<file path="src/rtl/usr_pkg.sv">
// Shared encodings for the universal shift register and its sequencer.
// Select codes, FSM states and command field values live here.
package usr_pkg;

  localparam logic [1:0] SEL_HOLD = 2'b00;
  localparam logic [1:0] SEL_SHR  = 2'b01;
  localparam logic [1:0] SEL_SHL  = 2'b10;
  localparam logic [1:0] SEL_LOAD = 2'b11;

  localparam logic MODE_TX = 1'b0;
  localparam logic MODE_RX = 1'b1;

  localparam logic DIR_R = 1'b0;
  localparam logic DIR_L = 1'b1;

  typedef enum logic [1:0] {
    IDLE  = 2'b00,
    LOAD  = 2'b01,
    SHIFT = 2'b10,
    DONE  = 2'b11
  } usr_state_e;

  function automatic logic [1:0] shift_sel(
    input logic dir
  );
    return (dir == DIR_L) ? SEL_SHL : SEL_SHR;
  endfunction

endpackage

</file>
<file path="src/rtl/usr_shift_ctrl.sv">
// Command sequencer for the universal shift register.
// TX loads then shifts a word out; RX shifts WIDTH bits in.
module usr_shift_ctrl
  import usr_pkg::*;
#(
  parameter int   WIDTH = 4,
  parameter logic FILL  = 1'b0
) (
  input  logic             clk,
  input  logic             rst,
  input  logic             cmd_valid,
  output logic             cmd_ready,
  input  logic             cmd_mode,
  input  logic             cmd_dir,
  input  logic [WIDTH-1:0] cmd_data,
  input  logic             ser_in,
  input  logic [WIDTH-1:0] usr_q,
  output logic [1:0]       usr_sel,
  output logic [WIDTH-1:0] usr_d,
  output logic             usr_sr_in,
  output logic             usr_sl_in,
  output logic             ser_out,
  output logic             ser_out_valid,
  output logic             rx_valid,
  output logic [WIDTH-1:0] rx_data,
  output logic             done
);

  localparam int CW = (WIDTH > 1) ? $clog2(WIDTH) : 1;
  localparam logic [CW-1:0] CNT_LAST = CW'(WIDTH - 1);

  usr_state_e       state_q, state_d;
  logic [CW-1:0]    cnt_q, cnt_d;
  logic             mode_q, mode_d;
  logic             dir_q, dir_d;
  logic [WIDTH-1:0] data_q, data_d;

  // State and captured command; reset leaves sel at hold.
  always_ff @(posedge clk or posedge rst) begin
    if (rst) begin
      state_q <= IDLE;
      cnt_q   <= '0;
      mode_q  <= MODE_TX;
      dir_q   <= DIR_R;
      data_q  <= '0;
    end else begin
      state_q <= state_d;
      cnt_q   <= cnt_d;
      mode_q  <= mode_d;
      dir_q   <= dir_d;
      data_q  <= data_d;
    end
  end

  // Next state and register controls, all decoded from state.
  always_comb begin
    state_d       = state_q;
    cnt_d         = cnt_q;
    mode_d        = mode_q;
    dir_d         = dir_q;
    data_d        = data_q;
    cmd_ready     = 1'b0;
    usr_sel       = SEL_HOLD;
    usr_d         = '0;
    usr_sr_in     = FILL;
    usr_sl_in     = FILL;
    ser_out_valid = 1'b0;
    rx_valid      = 1'b0;
    done          = 1'b0;
    unique case (state_q)
      IDLE: begin
        cmd_ready = 1'b1;
        if (cmd_valid) begin
          mode_d = cmd_mode;
          dir_d  = cmd_dir;
          data_d = cmd_data;
          cnt_d  = '0;
          if (cmd_mode == MODE_RX)
            state_d = SHIFT;
          else
            state_d = LOAD;
        end
      end
      LOAD: begin
        usr_sel = SEL_LOAD;
        usr_d   = data_q;
        cnt_d   = '0;
        state_d = SHIFT;
      end
      SHIFT: begin
        usr_sel = shift_sel(dir_q);
        if (mode_q == MODE_TX) begin
          ser_out_valid = 1'b1;
        end else if (dir_q == DIR_L) begin
          usr_sl_in = ser_in;
        end else begin
          usr_sr_in = ser_in;
        end
        if (cnt_q == CNT_LAST) begin
          cnt_d   = '0;
          state_d = DONE;
        end else begin
          cnt_d = cnt_q + 1'b1;
        end
      end
      DONE: begin
        done     = 1'b1;
        rx_valid = (mode_q == MODE_RX);
        state_d  = IDLE;
      end
      default: begin
        state_d = IDLE;
      end
    endcase
  end

  // Serial tap follows the captured direction; qualify with valid.
  always_comb begin
    ser_out = (dir_q == DIR_L) ? usr_q[WIDTH-1] : usr_q[0];
    rx_data = usr_q;
  end

endmodule
</file>
<file path="config.mk">
export PLATFORM = asap7
export DESIGN_NAME = usr_shift_ctrl
export DESIGN_NICKNAME = d
export VERILOG_FILES = /design/src/rtl/usr_pkg.sv /design/src/rtl/usr_shift_ctrl.sv
export SDC_FILE = /design/constraint.sdc
export NUM_CORES = 1
export LEC_CHECK = 0
export ABC_AREA = 1
export BUFFER_PORTS_ARGS = -buffer_cell BUFx2_ASAP7_75t_R
export CAP_MARGIN = 20
export CORE_ASPECT_RATIO = 0.9
export CORE_MARGIN = 1
export CORE_UTILIZATION = 52
export CORNER = BC
export DETAILED_ROUTE_END_ITERATION = 6
export PLACE_DENSITY_LB_ADDON = 0.25
export SLEW_MARGIN = 15
export SYNTH_ARGS = -nofsm -noshare
export SYNTH_HDL_FRONTEND = slang
export SYNTH_SLANG_ARGS = --single-unit
</file>
<file path="constraint.sdc">
# times in ps, capacitances in fF
create_clock -name clk -period 380 [get_ports clk]
set_input_delay 76 -clock clk [delete_from_list [all_inputs] [get_ports clk]]
set_output_delay 76 -clock clk [all_outputs]
set_load 1 [all_outputs]
</file>
<file path="asap7_excerpts/config.mk">
# Excerpt of asap7/config.mk
# A value set with ?= is a default, which the design's own settings replace.
export DONT_USE_CELLS          = *x1p*_ASAP7* *xp*_ASAP7*
export DONT_USE_CELLS          += SDF* ICG*
export PLACE_DENSITY ?= 0.60
export MIN_ROUTING_LAYER       ?= M2
export MIN_CLK_ROUTING_LAYER   ?= M4
export MAX_ROUTING_LAYER       ?= M7
</file>
<file path="asap7_excerpts/tech.lef">
# Excerpt of asap7/lef/asap7_tech_1x_201209.lef
LAYER M2
  TYPE ROUTING ;
  DIRECTION HORIZONTAL ;
  WIDTH 0.018 ;
  PITCH 0.045 0.036 ;
END M2
LAYER M3
  TYPE ROUTING ;
  DIRECTION VERTICAL ;
  PITCH 0.036 ;
  WIDTH 0.018 ;
END M3
LAYER M4
  TYPE ROUTING ;
  DIRECTION HORIZONTAL ;
  PITCH 0.048 ;
  WIDTH 0.024 ;
END M4
LAYER M5
  TYPE ROUTING ;
  DIRECTION VERTICAL ;
  PITCH 0.048 ;
  WIDTH 0.024 ;
END M5
LAYER M6
  TYPE ROUTING ;
  DIRECTION HORIZONTAL ;
  PITCH 0.064 ;
  WIDTH 0.032 ;
END M6
LAYER M7
  TYPE ROUTING ;
  DIRECTION VERTICAL ;
  PITCH 0.064 ;
  WIDTH 0.032 ;
  TYPE ROUTING ;
  DIRECTION VERTICAL ;
END M7
# Excerpt of asap7/lef/asap7sc7p5t_28_R_1x_220121a.lef
SITE asap7sc7p5t
  CLASS CORE ;
  SIZE 0.054 BY 0.270 ;
END asap7sc7p5t
</file>
<file path="asap7_excerpts/setRC.tcl">
# Excerpt of asap7/setRC.tcl
# kohm/um and fF/um, for estimates until the routed wires are extracted.
set_layer_rc -layer M2 -resistance 4.62311E-02 -capacitance 1.84542E-01
set_layer_rc -layer M3 -resistance 3.63251E-02 -capacitance 1.53955E-01
set_layer_rc -layer M4 -resistance 2.03083E-02 -capacitance 1.89434E-01
set_layer_rc -layer M5 -resistance 1.93005E-02 -capacitance 1.71593E-01
set_layer_rc -layer M6 -resistance 1.18619E-02 -capacitance 1.76146E-01
set_layer_rc -layer M7 -resistance 1.25311E-02 -capacitance 1.47030E-01
set_wire_rc -signal -resistance 3.23151E-02 -capacitance 1.73323E-01
set_wire_rc -clock -resistance 5.13971E-02 -capacitance 1.44549E-01
</file>
<file path="asap7_excerpts/cells.lib">
/* An excerpt, not the whole library; the values are those that the flow read. Cells: for some kinds
   of gate, the type with the most total area after synthesis of run 1. It also covers part of the
   worst setup path after synthesis of run 1. Delay tables are given for some arcs of that path, cut
   to the rows and columns near its slews and loads. All files have the units and conditions of the
   first. Other cells, attributes and tables are omitted. */
/* asap7/lib/NLDM/asap7sc7p5t_INVBUF_RVT_FF_nldm_220122.lib.gz */
library (asap7sc7p5t_INVBUF_RVT_FF_nldm_211120) {
  delay_model : table_lookup;
  capacitive_load_unit (1,ff);
  leakage_power_unit : "1pW";
  time_unit : "1ps";
  voltage_unit : "1V";
  nom_temperature : 0;
  nom_voltage : 0.77;
  operating_conditions (PVT_0P77V_0C) {
    process : 1;
    temperature : 0;
    voltage : 0.77;
  }
  lu_table_template (delay_template_7x7_x1) {
    variable_1 : input_net_transition;
    variable_2 : total_output_net_capacitance;
  }
  cell (INVx1_ASAP7_75t_R) {
    area : 0.04374;
    leakage_power () {
      value : 32.6162;
    }
    pin (Y) {
      direction : output;
      function : "!A";
      timing () {
        related_pin : "A";
        timing_sense : negative_unate;
        timing_type : combinational;
        cell_fall (delay_template_7x7_x1) {
          index_1 ("40, 80");
          index_2 ("2.88, 5.76, 11.52");
          values ( \
            "18.6943, 27.2499, 40.9069", \
            "24.021, 35.6269, 53.035" \
          );
        }
      }
    }
    pin (A) {
      direction : input;
      capacitance : 0.683716;
      rise_capacitance : 0.683678;
      fall_capacitance : 0.683716;
    }
  }
}
/* asap7/lib/NLDM/asap7sc7p5t_OA_RVT_FF_nldm_211120.lib.gz */
library (asap7sc7p5t_OA_RVT_FF_nldm_211120) {
  cell (OAI21x1_ASAP7_75t_R) {
    area : 0.11664;
    leakage_power () {
      value : 91.5746;
    }
    pin (Y) {
      direction : output;
      function : "(!A1 * !A2) + (!B)";
    }
    pin (A1) {
      direction : input;
      capacitance : 1.23921;
      rise_capacitance : 1.23921;
      fall_capacitance : 1.22492;
    }
    pin (A2) {
      direction : input;
      capacitance : 1.07892;
      rise_capacitance : 1.07761;
      fall_capacitance : 1.07892;
    }
    pin (B) {
      direction : input;
      capacitance : 1.37889;
      rise_capacitance : 1.37827;
      fall_capacitance : 1.37889;
    }
  }
}
/* asap7/lib/NLDM/asap7sc7p5t_SIMPLE_RVT_FF_nldm_211120.lib.gz */
library (asap7sc7p5t_SIMPLE_RVT_FF_nldm_250407) {
  lu_table_template (delay_template_7x7) {
    variable_1 : input_net_transition;
    variable_2 : total_output_net_capacitance;
  }
  cell (AND4x1_ASAP7_75t_R) {
    area : 0.10206;
    pin (Y) {
      direction : output;
      function : "(A * B * C * D)";
      timing () {
        related_pin : "A";
        timing_sense : positive_unate;
        timing_type : combinational;
        cell_rise (delay_template_7x7) {
          index_1 ("20, 40");
          index_2 ("0.72, 1.44, 2.88");
          values ( \
            "22.7831, 25.654, 30.4707", \
            "26.5672, 29.4923, 34.4487" \
          );
        }
      }
    }
    pin (A) {
      direction : input;
      capacitance : 0.65759;
      rise_capacitance : 0.656388;
      fall_capacitance : 0.65759;
    }
    pin (B) {
      direction : input;
      capacitance : 0.613859;
      rise_capacitance : 0.613859;
      fall_capacitance : 0.603316;
    }
    pin (C) {
      direction : input;
      capacitance : 0.612111;
      rise_capacitance : 0.612111;
      fall_capacitance : 0.600632;
    }
    pin (D) {
      direction : input;
      capacitance : 0.630056;
      rise_capacitance : 0.630056;
      fall_capacitance : 0.617848;
    }
  }
  cell (NOR2x1_ASAP7_75t_R) {
    area : 0.08748;
    pin (Y) {
      direction : output;
      function : "(!A * !B)";
      timing () {
        related_pin : "B";
        timing_sense : negative_unate;
        timing_type : combinational;
        cell_rise (delay_template_7x7) {
          index_1 ("20, 40");
          index_2 ("2.88, 5.76");
          values ( \
            "16.3684, 23.8618", \
            "20.9371, 30.0901" \
          );
        }
      }
    }
    pin (A) {
      direction : input;
      capacitance : 1.08944;
      rise_capacitance : 1.05275;
      fall_capacitance : 1.08944;
    }
    pin (B) {
      direction : input;
      capacitance : 1.10419;
      rise_capacitance : 1.10419;
      fall_capacitance : 1.10223;
    }
  }
}
/* asap7/lib/NLDM/asap7sc7p5t_SEQ_RVT_FF_nldm_220123.lib */
library (asap7sc7p5t_SEQ_RVT_FF_nldm_220123) {
  lu_table_template (delay_template_7x7) {
    variable_1 : input_net_transition;
    variable_2 : total_output_net_capacitance;
  }
  cell (DFFASRHQNx1_ASAP7_75t_R) {
    area : 0.37908;
    leakage_power () {
      value : 190.671;
    }
    pin (QN) {
      direction : output;
      function : "IQN";
      timing () {
        related_pin : "CLK";
        timing_sense : non_unate;
        timing_type : rising_edge;
        cell_rise (delay_template_7x7) {
          index_1 ("5, 10, 20");
          index_2 ("2.88, 5.76, 11.52");
          values ( \
            "46.3054, 55.9834, 72.4464", \
            "47.8334, 57.5094, 74.0094", \
            "50.5411, 60.2201, 76.7139" \
          );
        }
      }
    }
    pin (CLK) {
      direction : input;
      capacitance : 0.503152;
      rise_capacitance : 0.503152;
      fall_capacitance : 0.502958;
    }
    pin (D) {
      direction : input;
      capacitance : 0.623429;
      rise_capacitance : 0.623429;
      fall_capacitance : 0.620511;
    }
    pin (RESETN) {
      direction : input;
      capacitance : 0.802909;
      rise_capacitance : 0.802909;
      fall_capacitance : 0.800303;
    }
    pin (SETN) {
      direction : input;
      capacitance : 1.16446;
      rise_capacitance : 1.16211;
      fall_capacitance : 1.16446;
    }
    ff (IQN,IQNN) {
      clear : "!SETN";
      clocked_on : "CLK";
      next_state : "!D";
      preset : "!RESETN";
    }
  }
}
</file>
**The excerpt's cells in the synthesized netlist of run 1**

Instances and area:

| library cell | count | area of all instances (um^2) |
|---|---|---|
| DFFASRHQNx1 | 10 | 3.791 |
| OAI21x1 | 14 | 1.633 |
| INVx1 | 17 | 0.744 |
| NOR2x1 | 6 | 0.525 |
| AND4x1 | 2 | 0.204 |
| other types (12) | 29 | 2.843 |
| all cells | 78 | 9.739 |

**Slew, load and delay along the worst setup path after synthesis of run 1**

OpenSTA, ideal clock, no wires.

- Kind: reg2out
- Launch clock arrival: 0.0 ps

Arc by arc:

| library cell | timing arc | edge in and out | input slew (ps) | load capacitance (fF) | cell delay (ps) |
|---|---|---|---|---|---|
| DFFASRHQNx1 | CLK -> QN | rise -> rise | 0.0 | 5.97 | 55.0 |
| INVx1 | A -> Y | rise -> fall | 45.0 | 3.66 | 21.8 |
| NOR2x1 | B -> Y | fall -> rise | 27.5 | 4.71 | 23.2 |
| AND4x1 | A -> Y | rise -> rise | 33.8 | 1.00 | 26.5 |

- Data arrival time: 126.6 ps
- Required time: 304.0 ps
- Slack: 177.4 ps

==> results.py, run 1 <==
metrics = {
    "clocking": {
        "cts_setup_buffers": 0,
        "cts-root-buf": "BUFx2",
        "htreeDepth": 1,
        "clockBufferDepth": 2,
        "numCtsBuffers": 3,
        "clock_sinks": 10,
        "ctsResizeCount": 0,
        "cts_tree": "done",
        "cts_hold_buffers": 0,
        "clk_pin_slew_ps": 16,
        "clkLatencyLatePin_ps": 30,
    },
    "finish": {
        "final_common_cell": "BUFx2",
        "num_antenna_cells": 0,
        "multi_input_area_um2": 4.58,
        "final_cells": 140,
        "regArea_um2": 3.79,
        "layout-drive-gt1-share_pct": 33.0,
        "final_cell_mix": "BUFx2 (29), INVx1 (17), OAI21x1 (14), DFFASRHQNx1 (10), TIEHIx1 (10)",
        "nNetsFinal": 127,
        "area_growth_syn_to_layout_pct": 31.4,
        "nFillCells": 101,
    },
    "placement": {
        "portBuffers": 26,
        "dp_cells": 136,
        "place.gp.congestion": 0.483,
        "hpwl_um": 145,
    },
    "synthesis": {
        "syn_area_per_cell_um2": 0.125,
        "synthesis.area_um2": 9.74,
        "syn_inst": 78,
        "synth_seq_area_share_pct": 38.9,
        "ys_ff_latch": 10,
        "ys_types": 17,
        "yosys_warnings": 1,
    },
    "timing": {
        "worst_pin_slew_ps": 63.4,
        "fmax_mhz": 3910,
        "post-route-min-period_ps": 255,
        "skew_ps": 1.71,
        "setup_tns_ps": 0,
        "max-slew-margin-rel_pct": 80.2,
        "setup_viol_count_final": 0,
        "fin_crit_sh_pct": 67.2,
        "finalMaxSlewViolations": 0,
        "hold_viol": 0,
        "rsz0062_at_grt": "false",
    },
    "pwr": {
        "internal_power_uw": 152,
        "p_sw_uw": 127,
        "peakVddDrop_mv": 5.37,
        "p_per_area_mw_per_mm2": 21800,
        "power_frac_seq_pct": 31.4,
        "p_total_uw": 279,
        "power_leakage_nw": 6.00,
        "power_frac_clock_pct": 13.3,
        "swShare_pct": 45.6,
        "combPwrFrac_pct": 55.3,
    },
    "worst_setup_path": {
        "crit_fanout": 6,
        "r2r_setup_slack_ps": 219,
        "required_ps": 304,
        "arrival_ps": 179,
        "critical_path_class": "flip-flop to output port",
        "crit_path_end_kind": "output port",
        "start_kind": "flip-flop",
        "r2r_cells": 4,
    },
    "floorplan": {
        "ioPinCount": 31,
        "chipHeight_um": 6.11,
        "core_area_um2": 16.9,
        "die_w_um": 6.56,
        "row_count": 14,
        "start_util_pct": 57.5,
        "dieArea_um2": 40.1,
    },
    "route": {
        "dr_wl_m3_um": 71,
        "dr_wl_m4_um": 21,
        "m2Wirelength_um": 69,
        "num_vias": 730,
        "dr.pass1.iters": 2,
        "ant_nets": 0,
        "drc": 0,
        "via_per_inst": 5.21,
        "first_iter_violations": 4,
        "routed_wl_um": 175,
        "wl_per_cell_um": 1.25,
    },
    "run_status": {
        "status": "finished clean",
    },
    "global_routing": {
        "gr-usage-m2_pct": 13.8,
        "first_global_vias": 717,
        "use_m3_pct": 11.0,
        "grt_pass1_wl_um": 312,
        "grt_max_degree": 11,
        "grt_use_m4_pct": 3.29,
        "gr-total-overflow": 0,
        "grtUsageTotal_pct": 6.52,
        "busiest_layer": "M2",
    },
    "min_path": {
        "hold_class": "flip-flop to flip-flop",
        "worstHoldPathCells": 3,
    },
    "run": {
        "drv_cap": 0,
    },
}
==> path summary, 6_finish.rpt <==
path | end | startpoint
setup / recovery | usr_sl_in | state_q[0]$_DFFE_PP0P_
hold / removal | data_q[2]$_DFFE_PP0P_ | data_q[2]$_DFFE_PP0P_
setup reg to reg | state_q[1]$_DFFE_PP0P_ | state_q[1]$_DFFE_PP0P_
hold reg to reg | data_q[2]$_DFFE_PP0P_ | data_q[2]$_DFFE_PP0P_
max in group asynchronous | cnt_q[0]$_DFFE_PP0P_ | rst
min in group asynchronous | data_q[1]$_DFFE_PP0P_ | rst
==> through the flow <==
stage	area (µm²)	hold slack [ps]	worst slack, ps	util (%)
after floorplan	10.1	43.1	177	-
after global placement	12.4	44.1	161	73.2
after detailed placement	12.4	44.5	158	73.2
after CTS	12.8	44.5	124	75.6
after global routing	12.8	46.2	116	75.6
final	12.8	44.1	125	75.6
==> final cells by class <==
cell class / count / area share [%]
clock buffers: 4 / 3.08
inverters: 18 / 6.95
multi-input cells: 44 / 35.8
flip-flops and latches: 10 / 29.6
well taps: 28 / 6.38
tie cells: 10 / 3.42
repair buffers: 26 / 14.8
==> logic make-up after synthesis <==
| kind of cell | Yosys count | share of synthesized area [%] |
|---|---|---|
| buffers and inverters | 23 | 13.6 |
| other | 1 | 0.449 |
| AOI/OAI and AO/OA | 19 | 21.9 |
| and+or+nand+nor | 25 | 25.1 |
| DFF | 10 | 38.9 |
==> synthesized netlist by cell type (all sizes together) <==
cell,number,area [µm²]
AND2,3,0.321
AND3,4,0.350
AND4,2,0.204
AO21,3,0.262
AOI21,2,0.233
BUF,5,0.437
DFFASRHQN,10,3.79
INV,18,0.889
NAND2,9,0.904
NOR2,7,0.671
OAI21,14,1.63
TIEHI,1,0.0437
==> sequential cells by signal, indices dropped and copies added, names as in the netlist <==
register	cells
state_q	2
dir_q	1
cnt_q	2
data_q	4
mode_q	1
==> power groups by stage <==
stage	sequential, mW	combinational, mW	clock, mW
2_1_floorplan	0.0827	0.133	0
3_3_place_gp	0.0883	0.154	0
3_5_place_dp	0.0889	0.155	0
4_1_cts	0.0878	0.156	0.0373
5_1_grt	0.0892	0.163	0.0394
6_report	0.0876	0.154	0.0371
==> worst max-delay path: stages, from the launching register on <==
cell and delay (ps):
DFFASRHQNx1 60, INVx1 23, NOR2x1 25, AND4x1 26, BUFx2 14
==> per-layer routing <==
metal / vias up / part of all wire (%)
M1: 294 / -
M5: 0 / 7.4
M4: 21 / 12
M7: - / 0
M3: 40 / 41
M2: 375 / 39
M6: 0 / 0
(Power assumes the default switching activity.)
==> run 2: changes to the inputs <==
--- a/config.mk
+++ b/config.mk
@@ -10,7 +10,7 @@
 export CAP_MARGIN = 20
 export CORE_ASPECT_RATIO = 0.9
 export CORE_MARGIN = 1
-export CORE_UTILIZATION = 52
+export CORE_UTILIZATION = 43
 export CORNER = BC
 export DETAILED_ROUTE_END_ITERATION = 6
 export PLACE_DENSITY_LB_ADDON = 0.25
==> constraint.sdc (replaced) <==
# times in ps, capacitances in fF
create_clock -name clk -period 235 [get_ports clk]
set_input_delay 47 -clock clk [delete_from_list [all_inputs] [get_ports clk]]
set_output_delay 47 -clock clk [all_outputs]
set_load 1 [all_outputs]
==> results.py, run 2 (synthesis results as in run 1) <==
metrics = {
    "clocking": {
        "cts_tree": "done",
        "cts_setup_buffers": 0,
        "ctsResizeCount": 0,
        "htreeDepth": 1,
        "clkLatencyLatePin_ps": 29,
        "cts-root-buf": "BUFx2",
        "clock_sinks": 10,
        "clockBufferDepth": 2,
        "clk_pin_slew_ps": 15,
        "cts_hold_buffers": 0,
        "numCtsBuffers": 3,
    },
    "placement": {
        "place.gp.congestion": 0.459,
        "portBuffers": 26,
        "preCtsSetupSlack_ps": 41.9,
        "hpwl_um": 151,
    },
    "worst_setup_path": {
        "arrival_ps": 178,
        "crit_fanout": 6,
        "critical_path_class": "flip-flop to output port",
        "critPathTopFamily": "flip-flops",
        "start_kind": "flip-flop",
        "critPathMaxStageDelay_ps": 60,
        "required_ps": 188,
        "worstPathCellList": "INVx1, NOR2x1, AND4x1, BUFx2",
        "crit_path_end_kind": "output port",
        "critPathBufInv": 2,
        "crit_slowest_cell": "DFFASRHQNx1",
    },
    "route": {
        "wl_per_cell_um": 1.20,
        "first_iter_violations": 11,
        "dr_wl_m3_um": 75,
        "ant_nets": 0,
        "dr_wl_m4_um": 15,
        "drc": 0,
        "routed_wl_um": 173,
        "dr.pass1.iters": 2,
        "m2Wirelength_um": 71,
        "via_per_inst": 4.80,
        "num_vias": 691,
    },
    "floorplan": {
        "start_util_pct": 45.4,
        "chipHeight_um": 6.51,
        "ioPinCount": 31,
        "row_count": 16,
        "dieArea_um2": 45.7,
        "die_w_um": 7.02,
        "core_area_um2": 21.5,
    },
    "timing": {
        "postLayoutSetupSlackWorst_ps": 9.58,
        "fmax_mhz": 4440,
        "max-slew-margin-rel_pct": 80.1,
        "fin_crit_sh_pct": 95.9,
        "setup_tns_ps": 0,
        "worst_pin_slew_ps": 63.7,
        "post-route-min-period_ps": 225,
        "finalMaxSlewViolations": 0,
        "skew_ps": 1.59,
        "setup_viol_count_final": 0,
        "rsz0062_at_grt": "false",
        "hold_viol": 0,
    },
    "run": {
        "drv_cap": 0,
    },
    "global_routing": {
        "grtUsageTotal_pct": 5.18,
        "grt_pass1_wl_um": 299,
        "gr-total-overflow": 0,
        "first_global_vias": 709,
        "grt_max_degree": 11,
    },
    "finish": {
        "largest_register_ffs": 4,
        "final_common_cell": "BUFx2",
        "nFillCells": 134,
        "nNetsFinal": 127,
        "multi_input_area_um2": 4.58,
        "reg.largest.list": "data_q (4), cnt_q (2), state_q (2)",
        "top_register": "data_q",
        "area_growth_syn_to_layout_pct": 32.6,
        "regArea_um2": 3.79,
        "layout-drive-gt1-share_pct": 33.0,
        "num_antenna_cells": 0,
        "final_cell_mix": "BUFx2 (29), INVx1 (17), OAI21x1 (14), DFFASRHQNx1 (10), TIEHIx1 (10)",
        "utilization_pct": 60.2,
    },
    "min_path": {
        "hold_class": "primary input to flip-flop",
    },
    "run_status": {
        "status": "finished clean",
    },
    "pwr": {
        "peakVddDrop_mv": 9.87,
        "power_leakage_nw": 6.00,
        "p_per_area_mw_per_mm2": 34800,
    },
}
## run 2: report_power, final
group          switching [mW]  internal [mW]
registers              0.0334          0.108
clock network          0.0228         0.0361
logic                   0.148          0.101
## run 2: worst paths after layout
check	start	to	slack (ps)	cells past startpoint
setup / recovery	state_q[0]$_DFFE_PP0P_	usr_sl_in	10	4
hold / removal	cmd_data[0]	data_q[0]$_DFFE_PP0P_	27	3
setup reg to reg	state_q[1]$_DFFE_PP0P_	state_q[1]$_DFFE_PP0P_	74	4
hold reg to reg	data_q[2]$_DFFE_PP0P_	data_q[2]$_DFFE_PP0P_	45	3
max in group asynchronous	rst	cnt_q[0]$_DFFE_PP0P_	194	2
min in group asynchronous	rst	data_q[3]$_DFFE_PP0P_	30	2
## run 2: area by class of cell
class	count	area share [%]
sequential	10	29.3
tie	10	3.39
inverter	18	6.88
tap	32	7.22
clock buffer	4	3.05
timing repair buffer	26	14.7
multi-input combinational	44	35.4
## run 2: through the flow
step	std cells	cell area [µm²]	hold WS (ps)	power [mW]
after detailed placement	140	12.5	44.7	0.395
after floorplan	87	10.1	43.1	0.349
after CTS	144	12.9	27.1	0.453
after global placement	140	12.5	44.3	0.392
final	144	12.9	27.3	0.449
after global routing	144	12.9	25.6	0.470
## run 2: layer usage
layer / vias up / share of wire, % / global-route usage (%)
M4: 22 / 8.7 / 1.91
M2: 331 / 41 / 11.4
M3: 44 / 43 / 9.53
M6: 0 / 0 / 0
M1: 294 / - / -
M7: - / 0 / 0
M5: 0 / 6.4 / 2.84
## run 2: worst register-to-register path, stage by stage (launching register included)
cell,delay (ps)
DFFASRHQNx1,65
NAND2x2,40
INVx8,13
AOI21x1,15
AND2x4,16
==> run 3: changes to the inputs <==
--- a/config.mk
+++ b/config.mk
@@ -6,7 +6,7 @@
 export NUM_CORES = 1
 export LEC_CHECK = 0
 export ABC_AREA = 1
-export BUFFER_PORTS_ARGS = -buffer_cell BUFx2_ASAP7_75t_R
+export BUFFER_PORTS_ARGS = -buffer_cell BUFx4_ASAP7_75t_R
 export CAP_MARGIN = 20
 export CORE_ASPECT_RATIO = 0.9
 export CORE_MARGIN = 1
==> results.py, run 3 (synthesis results as in run 1) <==
metrics = {
    "finish": {
        "num_antenna_cells": 0,
        "utilization_pct": 64.1,
        "final_cell_mix": "BUFx4 (26), INVx1 (17), OAI21x1 (14), DFFASRHQNx1 (10), TIEHIx1 (10)",
        "nNetsFinal": 128,
        "top_register": "data_q",
        "final_common_cell": "BUFx4",
        "finalInstanceArea_um2": 13.8,
        "largest_register_ffs": 4,
        "reg.largest.list": "data_q (4), cnt_q (2), state_q (2)",
        "nFillCells": 131,
        "regArea_um2": 3.79,
        "layout-drive-gt1-share_pct": 33.6,
        "area_growth_syn_to_layout_pct": 41.3,
        "multi_input_area_um2": 4.58,
    },
    "worst_setup_path": {
        "start_kind": "flip-flop",
        "critical_path_class": "flip-flop to output port",
        "crit_fanout": 8,
        "r2r_start": "state_q[1]$_DFFE_PP0P_",
        "required_ps": 188,
        "arrival_ps": 170,
        "r2r_cells": 4,
        "r2r_end": "state_q[1]$_DFFE_PP0P_",
        "setup.worst_path.start": "state_q[1]$_DFFE_PP0P_",
        "r2r_setup_slack_ps": 75,
        "crit_path_end_kind": "output port",
        "setup.worst_path.end": "usr_sel[0]",
    },
    "floorplan": {
        "core_area_um2": 21.5,
        "chipHeight_um": 6.51,
        "die_w_um": 7.02,
        "row_count": 16,
        "dieArea_um2": 45.7,
        "ioPinCount": 31,
        "start_util_pct": 45.4,
    },
    "placement": {
        "hpwl_um": 152,
        "place_area_um2": 13.4,
        "place.gp.congestion": 0.458,
        "portBuffers": 26,
    },
    "route": {
        "dr_wl_m3_um": 82,
        "dr.pass1.iters": 2,
        "dr_wl_m4_um": 13,
        "first_iter_violations": 1,
        "wl_per_cell_um": 1.23,
        "routed_wl_um": 178,
        "via_per_inst": 4.88,
        "drc": 0,
        "num_vias": 708,
        "ant_nets": 0,
        "m2Wirelength_um": 70,
    },
    "timing": {
        "hold_ws_ps": 32.1,
        "skew_ps": 1.55,
        "rsz0062_at_grt": "false",
        "finalMaxSlewViolations": 0,
        "max-slew-margin-rel_pct": 80.5,
        "setup_viol_count_final": 0,
        "hold_viol": 0,
        "worst_pin_slew_ps": 62.3,
        "setup_tns_ps": 0,
        "post-route-min-period_ps": 217,
        "fmax_mhz": 4620,
        "fin_crit_sh_pct": 92.2,
    },
    "clocking": {
        "clock_sinks": 10,
        "htreeDepth": 1,
        "cts-root-buf": "BUFx2",
        "cts_hold_buffers": 0,
        "clkLatencyLatePin_ps": 30,
        "clk_pin_slew_ps": 16,
        "ctsResizeCount": 0,
        "cts_tree": "done",
        "cts_setup_buffers": 0,
        "numCtsBuffers": 3,
        "clockBufferDepth": 2,
    },
    "global_routing": {
        "grt_pass1_wl_um": 311,
        "grtUsageTotal_pct": 5.41,
        "first_global_vias": 727,
        "gr-total-overflow": 0,
        "grt_max_degree": 11,
    },
    "pwr": {
        "peakVddDrop_mv": 11.7,
        "power_leakage_nw": 6.96,
        "p_per_area_mw_per_mm2": 34800,
    },
    "run_status": {
        "status": "finished clean",
    },
    "run": {
        "drv_cap": 0,
    },
    "min_path": {
        "hold_class": "primary input to flip-flop",
        "min-delay-start": "cmd_data[2]",
    },
}
==> run 3: cell count changes in the layout (fill, tap and decap cells not counted), sizes merged <==
cell,previous run,this run
BUF,30,31
==> run 3: cell type report <==
type                       instances  area share (%)
sequential                        10            27.5
timing repair buffer              27            19.9
clock buffer                       4            2.86
inverter                          18            6.46
multi-input combinational         44            33.3
tap                               32            6.78
tie                               10            3.18
==> run 3: how the worst min path moves through the flow <==
| stage | cells past startpoint | slack (ps) | end |
|---|---|---|---|
| 4_1_cts | 3 | 32 | data_q[2]$_DFFE_PP0P_ |
| 6_report | 3 | 32 | data_q[2]$_DFFE_PP0P_ |
| 3_3_place_gp | 3 | 44 | data_q[2]$_DFFE_PP0P_ |
| 2_1_floorplan | 3 | 43 | data_q[2]$_DFFE_PP0P_ |
| 3_5_place_dp | 3 | 44 | data_q[2]$_DFFE_PP0P_ |
| 5_1_grt | 3 | 31 | data_q[2]$_DFFE_PP0P_ |
==> run 3: through the flow <==
stage | worst slack (ps) | cells | power [mW]
after floorplan | 61.4 | 87 | 0.349
after global placement | 54.7 | 141 | 0.420
after detailed placement | 52.1 | 141 | 0.423
after CTS | 17.7 | 145 | 0.482
after global routing | 11.4 | 145 | 0.499
final | 18.4 | 145 | 0.479
==> run 3: report_power, final <==
| part | leakage, nW | switching (mW) | internal [mW] |
|---|---|---|---|
| clock | 0.283 | 0.0240 | 0.0361 |
| combinational | 5.54 | 0.155 | 0.128 |
| sequential | 1.14 | 0.0281 | 0.108 |
==> run 3: critical path: stages, from the launching register on <==
cell	delay [ps]
DFFASRHQNx1	66
NOR2x1	32
AO21x1	23
BUFx4	18
==> run 3: metal layers <==
metal	track usage (%)	vias to the layer above	part of all wire, %
M3	10.4	37	46
M1	-	296	-
M2	11.0	353	39
M6	0	0	0
M4	2.09	22	7.3
M5	3.31	0	6.2
M7	0	-	0
